## src/rtl/emd_stop_ctrl.sv

```systemverilog
// EMD stop controller: counts strict local extrema of a residue frame and decides between another sifting pass and decomposition done.
// Optional build macro STOP_ENERGY_EN adds a sum|Rin| energy stop criterion.
module emd_stop_ctrl #(
    parameter int FRAME_LEN  = 1024,
    parameter int MIN_EXT    = 2,
    parameter int MAX_IMF    = 8,
    parameter int ENERGY_THR = 64
) (
    input  logic               CLK,
    input  logic               RST,
    input  logic               follow_start,
    input  logic signed [15:0] Rin,
    output logic               next_start,
    output logic               emd_done,
    output logic [3:0]         imf_count,
    output logic [15:0]        ext_count,
    output logic               busy
);

    localparam int IDX_W = (FRAME_LEN > 1) ? $clog2(FRAME_LEN) : 1;

    typedef enum logic [1:0] {
        S_IDLE,
        S_COLLECT,
        S_DECIDE
    } state_t;

    state_t             r_state;
    logic [IDX_W-1:0]   r_idx;
    logic signed [15:0] r_s1;
    logic signed [15:0] r_s2;
    logic [15:0]        r_ext_cnt;
    logic               r_done_seen;

    logic [IDX_W-1:0]   w_idx_inc;
    logic               w_is_ext;
    logic [15:0]        w_ext_inc;
    logic [3:0]         w_n;
    logic               w_energy_low;
    logic               w_stop;
    logic               w_start;

    // r_s1 is the candidate middle sample, r_s2 its left neighbour, Rin its right neighbour
    assign w_is_ext  = ((r_s1 > r_s2) && (r_s1 > Rin)) || ((r_s1 < r_s2) && (r_s1 < Rin));
    assign w_idx_inc = r_idx + 1'b1;
    assign w_ext_inc = (r_ext_cnt == 16'hFFFF) ? r_ext_cnt : r_ext_cnt + 16'd1;
    assign w_n       = (imf_count == 4'hF) ? imf_count : imf_count + 4'd1;
    assign w_start   = follow_start && (r_state != S_DECIDE);

`ifdef STOP_ENERGY_EN
    localparam int ACC_W = 16 + IDX_W;

    logic [ACC_W-1:0] r_acc;
    logic [16:0]      w_rin_ext;
    logic [16:0]      w_abs;

    assign w_rin_ext    = {Rin[15], Rin};
    assign w_abs        = Rin[15] ? (~w_rin_ext + 17'd1) : w_rin_ext;
    assign w_energy_low = r_acc < ACC_W'(ENERGY_THR);

    always_ff @(posedge CLK) begin
        if (RST) begin
            r_acc <= '0;
        end else if (w_start) begin
            r_acc <= ACC_W'(w_abs);
        end else if (r_state == S_COLLECT) begin
            r_acc <= r_acc + ACC_W'(w_abs);
        end
    end
`else
    assign w_energy_low = 1'b0;
`endif

    assign w_stop = (r_ext_cnt < 16'(MIN_EXT)) || (w_n >= 4'(MAX_IMF)) || w_energy_low;

    always_ff @(posedge CLK) begin
        if (RST) begin
            r_state     <= S_IDLE;
            r_idx       <= '0;
            r_s1        <= '0;
            r_s2        <= '0;
            r_ext_cnt   <= '0;
            r_done_seen <= 1'b0;
            next_start  <= 1'b0;
            emd_done    <= 1'b0;
            imf_count   <= '0;
            ext_count   <= '0;
            busy        <= 1'b0;
        end else begin
            next_start <= 1'b0;
            emd_done   <= 1'b0;
            if (w_start) begin
                // Fresh start or abort: this sample becomes sample 0 of a new frame
                r_state     <= S_COLLECT;
                busy        <= 1'b1;
                r_idx       <= '0;
                r_s1        <= Rin;
                r_s2        <= '0;
                r_ext_cnt   <= '0;
                r_done_seen <= 1'b0;
                if (r_done_seen) begin
                    imf_count <= '0;
                end
            end else begin
                case (r_state)
                    S_COLLECT: begin
                        r_idx <= w_idx_inc;
                        r_s2  <= r_s1;
                        r_s1  <= Rin;
                        if ((r_idx != '0) && w_is_ext) begin
                            r_ext_cnt <= w_ext_inc;
                        end
                        if (w_idx_inc == IDX_W'(FRAME_LEN - 1)) begin
                            r_state <= S_DECIDE;
                        end
                    end
                    S_DECIDE: begin
                        r_state   <= S_IDLE;
                        busy      <= 1'b0;
                        imf_count <= w_n;
                        ext_count <= r_ext_cnt;
                        if (w_stop) begin
                            emd_done    <= 1'b1;
                            r_done_seen <= 1'b1;
                        end else begin
                            next_start <= 1'b1;
                        end
                    end
                    default: begin
                        r_state <= S_IDLE;
                    end
                endcase
            end
        end
    end

endmodule

```

## config.mk

```make
export PLATFORM = asap7
export DESIGN_NAME = emd_stop_ctrl
export DESIGN_NICKNAME = d
export VERILOG_FILES = /design/src/rtl/emd_stop_ctrl.sv
export SDC_FILE = /design/constraint.sdc
export NUM_CORES = 1
export LEC_CHECK = 0
export ABC_CLOCK_PERIOD_IN_PS = 560
export BUFFER_PORTS_ARGS = -buffer_cell BUFx2_ASAP7_75t_R
export CAP_MARGIN = 40
export CORE_MARGIN = 1.5
export CORE_UTILIZATION = 60
export CORNER = TC
export CTS_BUF_LIST = BUFx4_ASAP7_75t_R BUFx8_ASAP7_75t_R BUFx16f_ASAP7_75t_R
export DETAILED_ROUTE_END_ITERATION = 12
export PLACE_DENSITY = 0.82
export SYNTH_ARGS = -nofsm -noshare
export SYNTH_HDL_FRONTEND = slang
export SYNTH_SLANG_ARGS = --single-unit
```

## constraint.sdc

```tcl
# times in ps, capacitances in fF
create_clock -name CLK -period 560 [get_ports CLK]
set_clock_uncertainty 10 [all_clocks]
set_input_delay 28 -clock CLK [delete_from_list [all_inputs] [get_ports CLK]]
set_output_delay 28 -clock CLK [all_outputs]
set_load 5 [all_outputs]
```

# After elaboration in Yosys (flattened, before gate mapping)
# Index checks and enable logic that the tools add are counted.
[word_totals]
regBits = 84
input_bits = 19
out_inout_bits = 23
wordCells = 62
[classes]
add_sub_neg = 3
n_lt_le_gt_ge = 6
eq_ne = 8
n_mux = 13
n_bitwise = 4
reduce_logical = 16
[op_table]
columns = ["cell", "count"]
rows = [
  ["16-bit > comparator", 2],
  ["16-bit < comparator", 2],
  ["16-bit 2-to-1 mux", 2],
  ["16-bit by 1-bit adder with 16-bit output, second input constant", 1],
  ["16-bit == test, second input constant", 1],
  ["16-bit by 2-bit < comparator with 1-bit output, second input constant", 1],
  ["4-bit 2-to-1 mux", 4],
  ["10-bit by 1-bit adder with 10-bit output, second input constant", 1],
  ["10-bit == test, second input constant", 1],
  ["10-bit nonzero test", 1],
  ["1-bit 2-to-1 mux", 7],
  ["2-bit AND reduction", 3],
  ["3-bit OR reduction", 2],
  ["4-bit by 1-bit adder with 4-bit output, second input constant", 1],
  ["4-bit == test, second input constant", 1],
  ["4-bit >= comparator, second input constant", 1],
  ["1-bit logical AND", 4],
  ["2-bit inequality test, second input constant", 2],
  ["1-bit inverter", 4],
  ["2-bit nonzero test", 2],
  ["3-bit inequality test, second input constant", 1],
  ["3-bit AND reduction", 1],
  ["2-bit by 1-bit == test with 1-bit output, second input constant", 1],
  ["2-bit == test, second input constant", 1],
  ["other kinds (2)", 3],
]

# Longest topological paths before layout
# Gate-level depths: netlist of run 1.
[depth]
word_depth = 5
depth_mapped = 11
ltp_nobuf = 9

# Least setup slack after synthesis of run 1
# OpenSTA, ideal clock, no wires.
[synth_path]
kind = "register to register"
startpoint = "register r_s1[11]"
endpoint = "register r_ext_cnt[9]"
t_arrival_ps = 393.5
required_ps = 529.8
setup_slack_ps = 136.3
stages_incl_launch_ff = 11
path_cell_list = "DFFHQNx1 XNOR2x2 OR5x1 OR4x1 OR2x2 OA21x2 OR5x1 NAND2x2 BUFx6f AO21x1 AND3x2"
[synth_via]
elab_chain_cells = 5
elab_cells_between_ends = 9
[synth_rtl]
columns = ["item", "line", "source"]
rows = [
  ["start, declared", "30", "logic signed [15:0] r_s1;"],
  ["start signal, assigned", "97", "r_s1 <= Rin;"],
  ["start signal, assigned", "109", "r_s1 <= Rin;"],
  ["16-bit > comparator or 16-bit < comparator (tied branches)", "44", "assign w_is_ext = ((r_s1 > r_s2) && (r_s1 > Rin)) || ((r_s1 < r_s2) && (r_s1 < Rin));"],
  ["1-bit logical AND", "44", ""],
  ["1-bit logical OR (*)", "44", ""],
  ["1-bit logical AND (*)", "110", "if ((r_idx != '0) && w_is_ext) begin"],
  ["3-bit AND reduction (no line) (*)", "--", ""],
  ["end signal, assigned", "111", "r_ext_cnt <= w_ext_inc;"],
  ["end, declared", "32", "logic [15:0] r_ext_cnt;"],
]
# Every way passes the cells marked *; elsewhere a longest branch is shown, timed or not.
# A chain may end at the register's enable or synchronous reset.

# Final worst setup path of run 1
[layout_path]
startpoint = "register r_s1[14]"
endpoint = "register r_ext_cnt[13]"
# Same word-level chain as after synthesis.

==> results.sh, run 1 <==
export IMPL_status="completed"
export IMPL_gr_total_overflow=0
export IMPL_wire_per_inst_um=1.82
export IMPL_max_cap_violations=0
export IMPL_slew_headroom=0.346
export IMPL_drt_iter0_drc=139
export IMPL_crit_chain="XNOR2x1 -> OR5x1 -> OR4x1 -> OR2x2 -> OA21x2 -> OR5x1 -> NAND2x2 -> AO21x1 -> AND3x2"
export IMPL_synthesis_area_um2=64.5
export IMPL_chipHeight_um=13.4
export IMPL_yosysSeqAreaShare=0.380
export IMPL_power_frac_seq=0.522
export IMPL_cts_buffers=9
export IMPL_htreeDepth=3
export IMPL_ir_drop_v=0.00228
export IMPL_hold_violations=0
export IMPL_cp_end_kind="flop"
export IMPL_finalNetCount=577
export IMPL_grt_util_m2=0.192
export IMPL_worst_path_dominant_cell_family="simple AND/OR/NAND/NOR gates"
export IMPL_swShare=0.254
export IMPL_min_delay_path_class="in -> reg"
export IMPL_rows=37
export IMPL_portBuffers=41
export IMPL_areaGrowthSynthToFinish_pct=10.6
export IMPL_root_buffer="BUFx4"
export IMPL_cts_repair_resized=0
export IMPL_leakage_nw=64.4
export IMPL_gp_congestion=0.544
export IMPL_netlist_area_leader_share=0.380
export IMPL_grtUsagem4=0.0169
export IMPL_synth_main_ff_cell="DFFHQNx1"
export IMPL_seqCellArea_um2=24.5
export IMPL_final_layout_size_suffix_gt1_frac=0.393
export IMPL_die_w_um=13.4
export IMPL_final_cell_count_no_fill=637
export IMPL_arrival_ps=510
export IMPL_synth_most_common_cell="DFFHQNx1"
export IMPL_critPathBufInv=0
export IMPL_dp_hpwl_um=823
export IMPL_drt_pass1_iterations=4
export IMPL_async_flop_share=0
export IMPL_yosys_area_top_type="DFFHQNx1"
export IMPL_die_area_um2=179
export IMPL_r2r_slack_ps=91
export IMPL_p_sw_uw=91.4
export IMPL_io_pins=42
export IMPL_rsz0062_at_grt="no"
export IMPL_clkPwrFrac=0.329
export IMPL_diodes=0
export IMPL_maxSlewViolCount=0
export IMPL_dp_cells=599
export IMPL_syn_num_nets=526
export IMPL_intPower_uw=269
export IMPL_grt_pass1_wl_um=1910
export IMPL_grt_busiest_layer="M2"
export IMPL_syn_inst=507
export IMPL_clk_path_buf_depth=2
export IMPL_multi_input_area_um2=34.8
export IMPL_cp_common_cell="OR5x1"
export IMPL_yosys_warnings=1
export IMPL_fill_cells=540
export IMPL_critPathKind="reg -> reg"
export IMPL_syn_avg_cell_area_um2=0.127
export IMPL_powerDensity_mw_per_mm2=5050
export IMPL_cts_setup_buffers=0
export IMPL_p_comb_frac=0.149
export IMPL_crit_path_max_fanout=25
export IMPL_synthTopCellsByArea="DFFHQNx1 (38%), OA211x2 (11%), NAND2x1 (6.8%)"
export IMPL_via_count=4617
export IMPL_gr_usage_all_layers=0.0801
export IMPL_synthTopCellsByCount="DFFHQNx1 (84), INVx1 (74), OA211x2 (59), NAND2x1 (50), AO21x1 (45)"
export IMPL_cts_tree="built"
export IMPL_initial_utilization=0.626
export IMPL_cp_start_kind="flop"
export IMPL_crit_required_ps=601
export IMPL_max_freq_ghz=2.13
export IMPL_fin_crit_ps=469
export IMPL_drc=0
export IMPL_clk_latency_ps=65
export IMPL_cts_hold_buf=21
export IMPL_clkSinkCount=84
export IMPL_grt_max_degree=42
export IMPL_ys_seq_elements=84
export IMPL_final_setup_viol_count=0
export IMPL_tightest_slew_ps=209
export IMPL_avgViaCountPerCell=7.25
export IMPL_synth_cell_types=36
export IMPL_timing_final_crit_share=0.837
export IMPL_fin_setup_tns_ps=0
export IMPL_drt_total_wl_um=1160
export IMPL_first_global_vias=4262
export IMPL_timing_hold_ws_ps=3.46
export IMPL_m3_usage=0.152
export IMPL_cpMaxStageDelayCell="DFFHQNx1"
export IMPL_antenna_left=0
export IMPL_cts_reportedPaths_clkPinSlew_ps=26
export IMPL_core_area_um2=103
export IMPL_critPathMaxStageDelay_ps=81
-- metrics by stage --
stage / total power, mW / utilization / setup slack, ps / area, um^2
6_report: 0.360 / 0.692 / 91.1 / 71.3
5_1_grt: 0.369 / 0.692 / 82.3 / 71.3
4_1_cts: 0.361 / 0.691 / 95.5 / 71.2
3_5_place_dp: 0.246 / 0.658 / 96.1 / 67.8
3_3_place_gp: 0.246 / 0.658 / 106 / 67.8
2_1_floorplan: 0.240 / - / 136 / 64.5
-- registers in the layout (all words and copies together) (netlist names) --
signal       flops
ext_count       16
r_ext_cnt       16
next_start       1
r_state          2
r_done_seen      1
imf_count        4
busy             1
r_idx           10
emd_done         1
r_s2            16
r_s1            16
-- layout by cell type (no fill, tap or decap), types with 2 or more instances in the layout --
cell type  count
AND2x2        17
AND3x1        22
AND3x2         8
AND4x1         7
AND5x1         3
AO211x2        2
AO21x1        45
AO221x1        2
AO22x1         5
AOI21x1        4
AOI22x1        4
BUFx2         63
BUFx3          2
BUFx4         10
BUFx8          2
DFFHQNx1      84
INVx1         74
INVx2          2
MAJx2          6
NAND2x1       50
NAND3x1        2
NOR2x1         9
OA211x2       59
OA21x2         5
OA22x2         2
OAI21x1        2
OR2x2         12
OR3x1         13
OR4x1          8
OR5x1          4
XNOR2x1        2
XNOR2x2       18
XOR2x2         8
-- metal layers --
| metal | routed length [um] | vias to the layer above | part of all wire |
|---|---|---|---|
| M4 | 106 | 36 | 0.091 |
| M5 | 40 | 0 | 0.034 |
| M6 | 0 | 0 | 0 |
| M2 | 467 | 2486 | 0.40 |
| M1 | - | 1841 | - |
| M7 | 0 | - | 0 |
| M3 | 545 | 254 | 0.47 |
-- layout make-up --
| type | instances | share of cell area |
|---|---|---|
| Timing Repair Buffer | 65 | 0.0669 |
| Sequential cell | 84 | 0.344 |
| Tap cell | 74 | 0.0303 |
| Multi-Input combinational cell | 324 | 0.488 |
| Clock buffer | 13 | 0.0237 |
| Clock inverter | 3 | 0.00266 |
| Inverter | 74 | 0.0454 |
-- worst paths after layout --
check | from | to | cells after the start
max | r_s1[14] | r_ext_cnt[13] | 9
min | Rin[10] | r_s1[10] | 3
max reg2reg | r_s1[14] | r_ext_cnt[13] | 9
min reg2reg | r_ext_cnt[15] | r_ext_cnt[15] | 1
-- worst min-delay path, cell delays in order --
cell,delay [ps]
BUFx2,15
BUFx2,19
OA211x2,31
-- power groups by stage --
stage          clock, mW  combinational, mW  sequential, mW
6_report           0.119             0.0537           0.188
5_1_grt            0.125             0.0560           0.189
4_1_cts            0.119             0.0534           0.188
3_5_place_dp           0             0.0506           0.196
3_3_place_gp           0             0.0502           0.196
2_1_floorplan          0             0.0454           0.195
-- cell families after synthesis --
logic type               Yosys count  synth area share
XOR/XNOR                          28            0.0701
AO/OA/AOI/OAI                    133             0.231
AND/OR/NAND/NOR                  157             0.226
flip-flops                        84             0.380
buffers and inverters             99            0.0810
adder cells (fa/ha/maj)            6            0.0122
Power figures use the tool's default switching activity.
==> inputs of run 2 (changes only) <==
--- a/config.mk
+++ b/config.mk
@@ -5,7 +5,7 @@
 export SDC_FILE = /design/constraint.sdc
 export NUM_CORES = 1
 export LEC_CHECK = 0
-export ABC_CLOCK_PERIOD_IN_PS = 560
+export ABC_CLOCK_PERIOD_IN_PS = 439
 export BUFFER_PORTS_ARGS = -buffer_cell BUFx2_ASAP7_75t_R
 export CAP_MARGIN = 40
 export CORE_MARGIN = 1.5
==> constraint.sdc (replaced) <==
# times in ps, capacitances in fF
create_clock -name CLK -period 439 [get_ports CLK]
set_clock_uncertainty 10 [all_clocks]
set_input_delay 21.95 -clock CLK [delete_from_list [all_inputs] [get_ports CLK]]
set_output_delay 21.95 -clock CLK [all_outputs]
set_load 5 [all_outputs]
==> run 2 against run 1 <==
  * Global-route usage rose by 0.38 points
  * Register-to-register slack got worse by 81 ps
  * Sequential cell count did not move
  * Power rose by 34%
  * First-iteration DRC count fell by 12%
  * Design area rose by 3.7%
  * Non-clock buffer count rose by 28
  * Fmax rose by 9.2%
  * Setup slack got worse by 81 ps
  * Critical endpoint is now r_ext_cnt[7]
  * Largest cell class unchanged
==> results.sh, run 2 (synthesis results as in run 1) <==
export IMPL_final_cell_mix="DFFHQNx1 (84), BUFx2 (79), INVx1 (74)"
export IMPL_fin_crit_ps=429
export IMPL_cts_setup_buffers=0
export IMPL_cp_start_kind="flop"
export IMPL_powerDensity_mw_per_mm2=6510
export IMPL_slew_headroom=0.510
export IMPL_final_layout_size_suffix_gt1_frac=0.422
export IMPL_min_delay_path_class="in -> reg"
export IMPL_crit_required_ps=481
export IMPL_cts_tree="built"
export IMPL_gp_congestion=0.540
export IMPL_crit_path_max_fanout=11
export IMPL_clkPwrFrac=0.348
export IMPL_core_area_um2=103
export IMPL_htreeDepth=3
export IMPL_leakage_nw=68.1
export IMPL_initial_utilization=0.626
export IMPL_wire_per_inst_um=1.86
export IMPL_gr_usage_all_layers=0.0839
export IMPL_m4WireLength_um=111
export IMPL_areaGrowthSynthToFinish_pct=14.6
export IMPL_die_area_um2=179
export IMPL_max_cap_violations=0
export IMPL_drt_pass1_iterations=4
export IMPL_swShare=0.255
export IMPL_tightest_slew_ps=157
export IMPL_mostFrequentLayoutCell="DFFHQNx1"
export IMPL_grt_max_degree=42
export IMPL_clk_path_buf_depth=2
export IMPL_cts_reportedPaths_clkPinSlew_ps=28
export IMPL_arrival_ps=472
export IMPL_setup_ws_ps=9.63
export IMPL_portBuffers=41
export IMPL_critPathKind="reg -> reg"
export IMPL_clkSinkCount=84
export IMPL_dp_hpwl_um=842
export IMPL_status="completed"
export IMPL_final_setup_viol_count=0
export IMPL_cts_buffers=9
export IMPL_p_sw_uw=123
export IMPL_maxSlewViolCount=0
export IMPL_finalNetCount=606
export IMPL_post_place_ws_ps=2.82
export IMPL_post_dp_cell_area_um2=68.9
export IMPL_rsz0062_at_grt="no"
export IMPL_via_count=4813
export IMPL_power_frac_seq=0.495
export IMPL_avgViaCountPerCell=7.23
export IMPL_intPower_uw=359
export IMPL_cp_end_kind="flop"
export IMPL_diodes=0
export IMPL_antenna_left=0
export IMPL_drt_m2_wl_um=491
export IMPL_die_w_um=13.4
export IMPL_gr_total_overflow=0
export IMPL_hold_violations=0
export IMPL_drc=0
export IMPL_utilization=0.717
export IMPL_rows=37
export IMPL_finalInstanceArea_um2=73.9
export IMPL_grt_pass1_wl_um=1990
export IMPL_timing_final_crit_share=0.978
export IMPL_drt_iter0_drc=123
export IMPL_r2r_slack_ps=10
export IMPL_p_comb_frac=0.157
export IMPL_fin_setup_tns_ps=0
export IMPL_first_global_vias=4377
export IMPL_max_freq_ghz=2.33
export IMPL_power_total_uw=481
export IMPL_drt_total_wl_um=1240
export IMPL_root_buffer="BUFx4"
export IMPL_io_pins=42
export IMPL_wl_m3_um=599
export IMPL_ir_drop_v=0.00306
export IMPL_chipHeight_um=13.4
export IMPL_clk_latency_ps=65
## run 2: cell type report
cell class / instances / area [um^2]
Clock buffer: 12 / 1.88
Clock inverter: 4 / 0.248
Fill cell: 497 / 29.1
Inverter: 74 / 3.24
Multi-Input combinational cell: 325 / 34.9
Sequential cell: 84 / 24.5
Tap cell: 74 / 2.16
Timing Repair Buffer: 93 / 6.98
## run 2: worst max-delay path: stages, from the launching register on
cell      delay, ps
DFFHQNx1         60
XNOR2x2          38
OR5x1            50
OR4x1            42
OR2x2            25
OA21x2           27
OR5x1            65
NAND2x2          46
AO21x1           26
OA211x2          27
## run 2: power by group through the flow
stage	Combinational, mW	Sequential, mW	Clock, mW
final	0.0755	0.238	0.167
after global routing	0.0786	0.239	0.174
after CTS	0.0746	0.238	0.167
after floorplan	0.0579	0.248	0
after global placement	0.0680	0.248	0
after detailed placement	0.0687	0.248	0
## run 2: stage by stage
step,hold WS (ps),cells
after floorplan,19.2,507
after global placement,37.2,611
after detailed placement,37.3,611
after CTS,2.36,665
after global routing,1.55,666
final,3.25,666
## run 2: final timing paths
check	start	endpoint	cells after the start
max	r_s1[11]	r_ext_cnt[7]	9
min	follow_start	r_ext_cnt[15]	4
max reg2reg	r_s1[11]	r_ext_cnt[7]	9
min reg2reg	r_ext_cnt[15]	r_ext_cnt[15]	1
## run 2: per-layer routing
metal / vias up / global-route usage / part of all wire
M1: 1899 / - / -
M2: 2594 / 0.197 / 0.40
M4: 38 / 0.0169 / 0.089
M3: 282 / 0.166 / 0.48
M7: - / 0 / 0
M5: 0 / 0.0289 / 0.031
M6: 0 / 0 / 0
## run 2: timing repair
item                                    in CTS  in global routing
hold endpoints to repair                    25                  0
endpoints found under the setup margin       0                 13
resized for setup                            0                  1
hold buffers                                38                  0
==> inputs of run 3 (changes only) <==
--- a/config.mk
+++ b/config.mk
@@ -8,7 +8,7 @@
 export ABC_CLOCK_PERIOD_IN_PS = 439
 export BUFFER_PORTS_ARGS = -buffer_cell BUFx2_ASAP7_75t_R
 export CAP_MARGIN = 40
-export CORE_MARGIN = 1.5
+export CORE_MARGIN = 2
 export CORE_UTILIZATION = 60
 export CORNER = TC
 export CTS_BUF_LIST = BUFx4_ASAP7_75t_R BUFx8_ASAP7_75t_R BUFx16f_ASAP7_75t_R
==> run 3 against run 2 <==
  * Count of clock-buffer cells in the layout unchanged
  * Largest power group unchanged
  * Global-route usage decreased by 1.1 points
  * Largest cell class unchanged
  * Sequential power about the same
==> results.sh, run 3 (synthesis results as in run 1) <==
export IMPL_status="completed"
export IMPL_powerDensity_mw_per_mm2=6120
export IMPL_gr_total_overflow=0
export IMPL_final_cell_mix="DFFHQNx1 (84), BUFx2 (78), INVx1 (74)"
export IMPL_crit_required_ps=481
export IMPL_drt_iter0_drc=90
export IMPL_cts_tree="built"
export IMPL_final_setup_viol_count=0
export IMPL_final_layout_size_suffix_gt1_frac=0.426
export IMPL_hold_violations=0
export IMPL_first_global_vias=4315
export IMPL_m4WireLength_um=129
export IMPL_max_freq_ghz=2.31
export IMPL_dp_hpwl_um=859
export IMPL_max_cap_violations=0
export IMPL_timing_final_crit_share=0.986
export IMPL_setup_ws_ps=6.15
export IMPL_grt_pass1_wl_um=2040
export IMPL_timing_hold_ws_ps=3.25
export IMPL_finalNetCount=612
export IMPL_rows=37
export IMPL_min_delay_start="follow_start"
export IMPL_drc=0
export IMPL_crit_path_max_fanout=6
export IMPL_clk_path_buf_depth=2
export IMPL_slew_headroom=0.484
export IMPL_htreeDepth=3
export IMPL_timing_rr_start="r_s1[11]"
export IMPL_rsz0062_at_grt="yes"
export IMPL_leakage_nw=68.5
export IMPL_areaGrowthSynthToFinish_pct=14.9
export IMPL_dp_cells=614
export IMPL_critPathKind="reg -> reg"
export IMPL_portBuffers=41
export IMPL_clkSinkCount=84
export IMPL_avgViaCountPerCell=7.13
export IMPL_drt_m2_wl_um=487
export IMPL_die_area_um2=206
export IMPL_crit_start="r_s1[11]"
export IMPL_die_w_um=14.4
export IMPL_diodes=0
export IMPL_clk_latency_ps=65
export IMPL_final_cell_count_no_fill=672
export IMPL_chipHeight_um=14.4
export IMPL_cp_end_kind="flop"
export IMPL_mostFrequentLayoutCell="DFFHQNx1"
export IMPL_cts_reportedPaths_clkPinSlew_ps=25
export IMPL_gp_congestion=0.559
export IMPL_cp_start_kind="flop"
export IMPL_maxSlewViolCount=0
export IMPL_fin_crit_ps=433
export IMPL_ir_drop_v=0.00318
export IMPL_grt_max_degree=42
export IMPL_min_delay_path_class="in -> reg"
export IMPL_cts_buffers=9
export IMPL_arrival_ps=475
export IMPL_wire_per_inst_um=1.84
export IMPL_root_buffer="BUFx4"
export IMPL_wl_m3_um=591
export IMPL_gr_usage_all_layers=0.0729
export IMPL_core_area_um2=103
export IMPL_io_pins=42
export IMPL_via_count=4791
export IMPL_drt_total_wl_um=1240
export IMPL_drt_pass1_iterations=4
export IMPL_tightest_slew_ps=165
export IMPL_utilization=0.719
export IMPL_antenna_left=0
export IMPL_highest_layer="M5"
export IMPL_post_place_ws_ps=-2.96
export IMPL_initial_utilization=0.626
==> run 3: cell types whose count changed in the layout (fill, tap and decap cells not counted), sizes merged <==
| cell | change |
|---|---|
| BUF | +5 |
| NAND2 | +1 |
==> run 3: final timing paths <==
path                                 endpoint  slack, ps  cells after the start
worst max register to register   r_ext_cnt[5]          6                      9
worst max-delay path             r_ext_cnt[5]          6                      9
worst min register to register  r_ext_cnt[15]         48                      1
worst min-delay path            r_ext_cnt[15]          3                      4
==> run 3: per-stage QoR <==
step	total power, mW	setup TNS [ps]	instance area [um^2]
2_1_floorplan	0.306	0	64.5
3_3_place_gp	0.316	0	69.1
3_5_place_dp	0.317	-2.96	69.1
4_1_cts	0.453	0	73.7
5_1_grt	0.466	-7.73	74.1
6_report	0.453	0	74.1
==> run 3: area by class of cell <==
cell class | instances | area [um^2]
multi-input combinational | 326 | 35.0
fill | 524 | 29.0
sequential | 84 | 24.5
timing repair buffer | 98 | 7.49
inverter | 74 | 3.24
tap | 74 | 2.16
clock buffer | 12 | 1.44
clock inverter | 4 | 0.262
==> run 3: report_power, final <==
group,switching [mW],internal (mW)
logic,0.0341,0.0427
registers,0.00661,0.231
clock network,0.0761,0.0626
total,0.117,0.337
==> run 3: repair_timing <==
action,in CTS,in global routing
setup buffers,0,3
setup endpoints to repair,1,1
gates resized for setup,1,0
gates cloned,1,1
pin swaps,1,2
hold buffers,37,0
endpoints found under the hold margin,25,0
==> run 3: per-layer routing <==
metal  up-vias  global-route usage
M7           -                   0
M6           0                   0
M5           0              0.0150
M4          35              0.0307
M3         287               0.140
M2        2557               0.169
M1        1912                   -
==> run 3: worst max-delay path, cell delays in order, from the launching register on <==
cell      delay [ps]
DFFHQNx1          59
XNOR2x2           37
OR5x1             49
OR4x1             41
OR2x2             25
OA21x2            26
OR5x1             70
NAND2x1           47
AO21x1            25
AND3x2            27
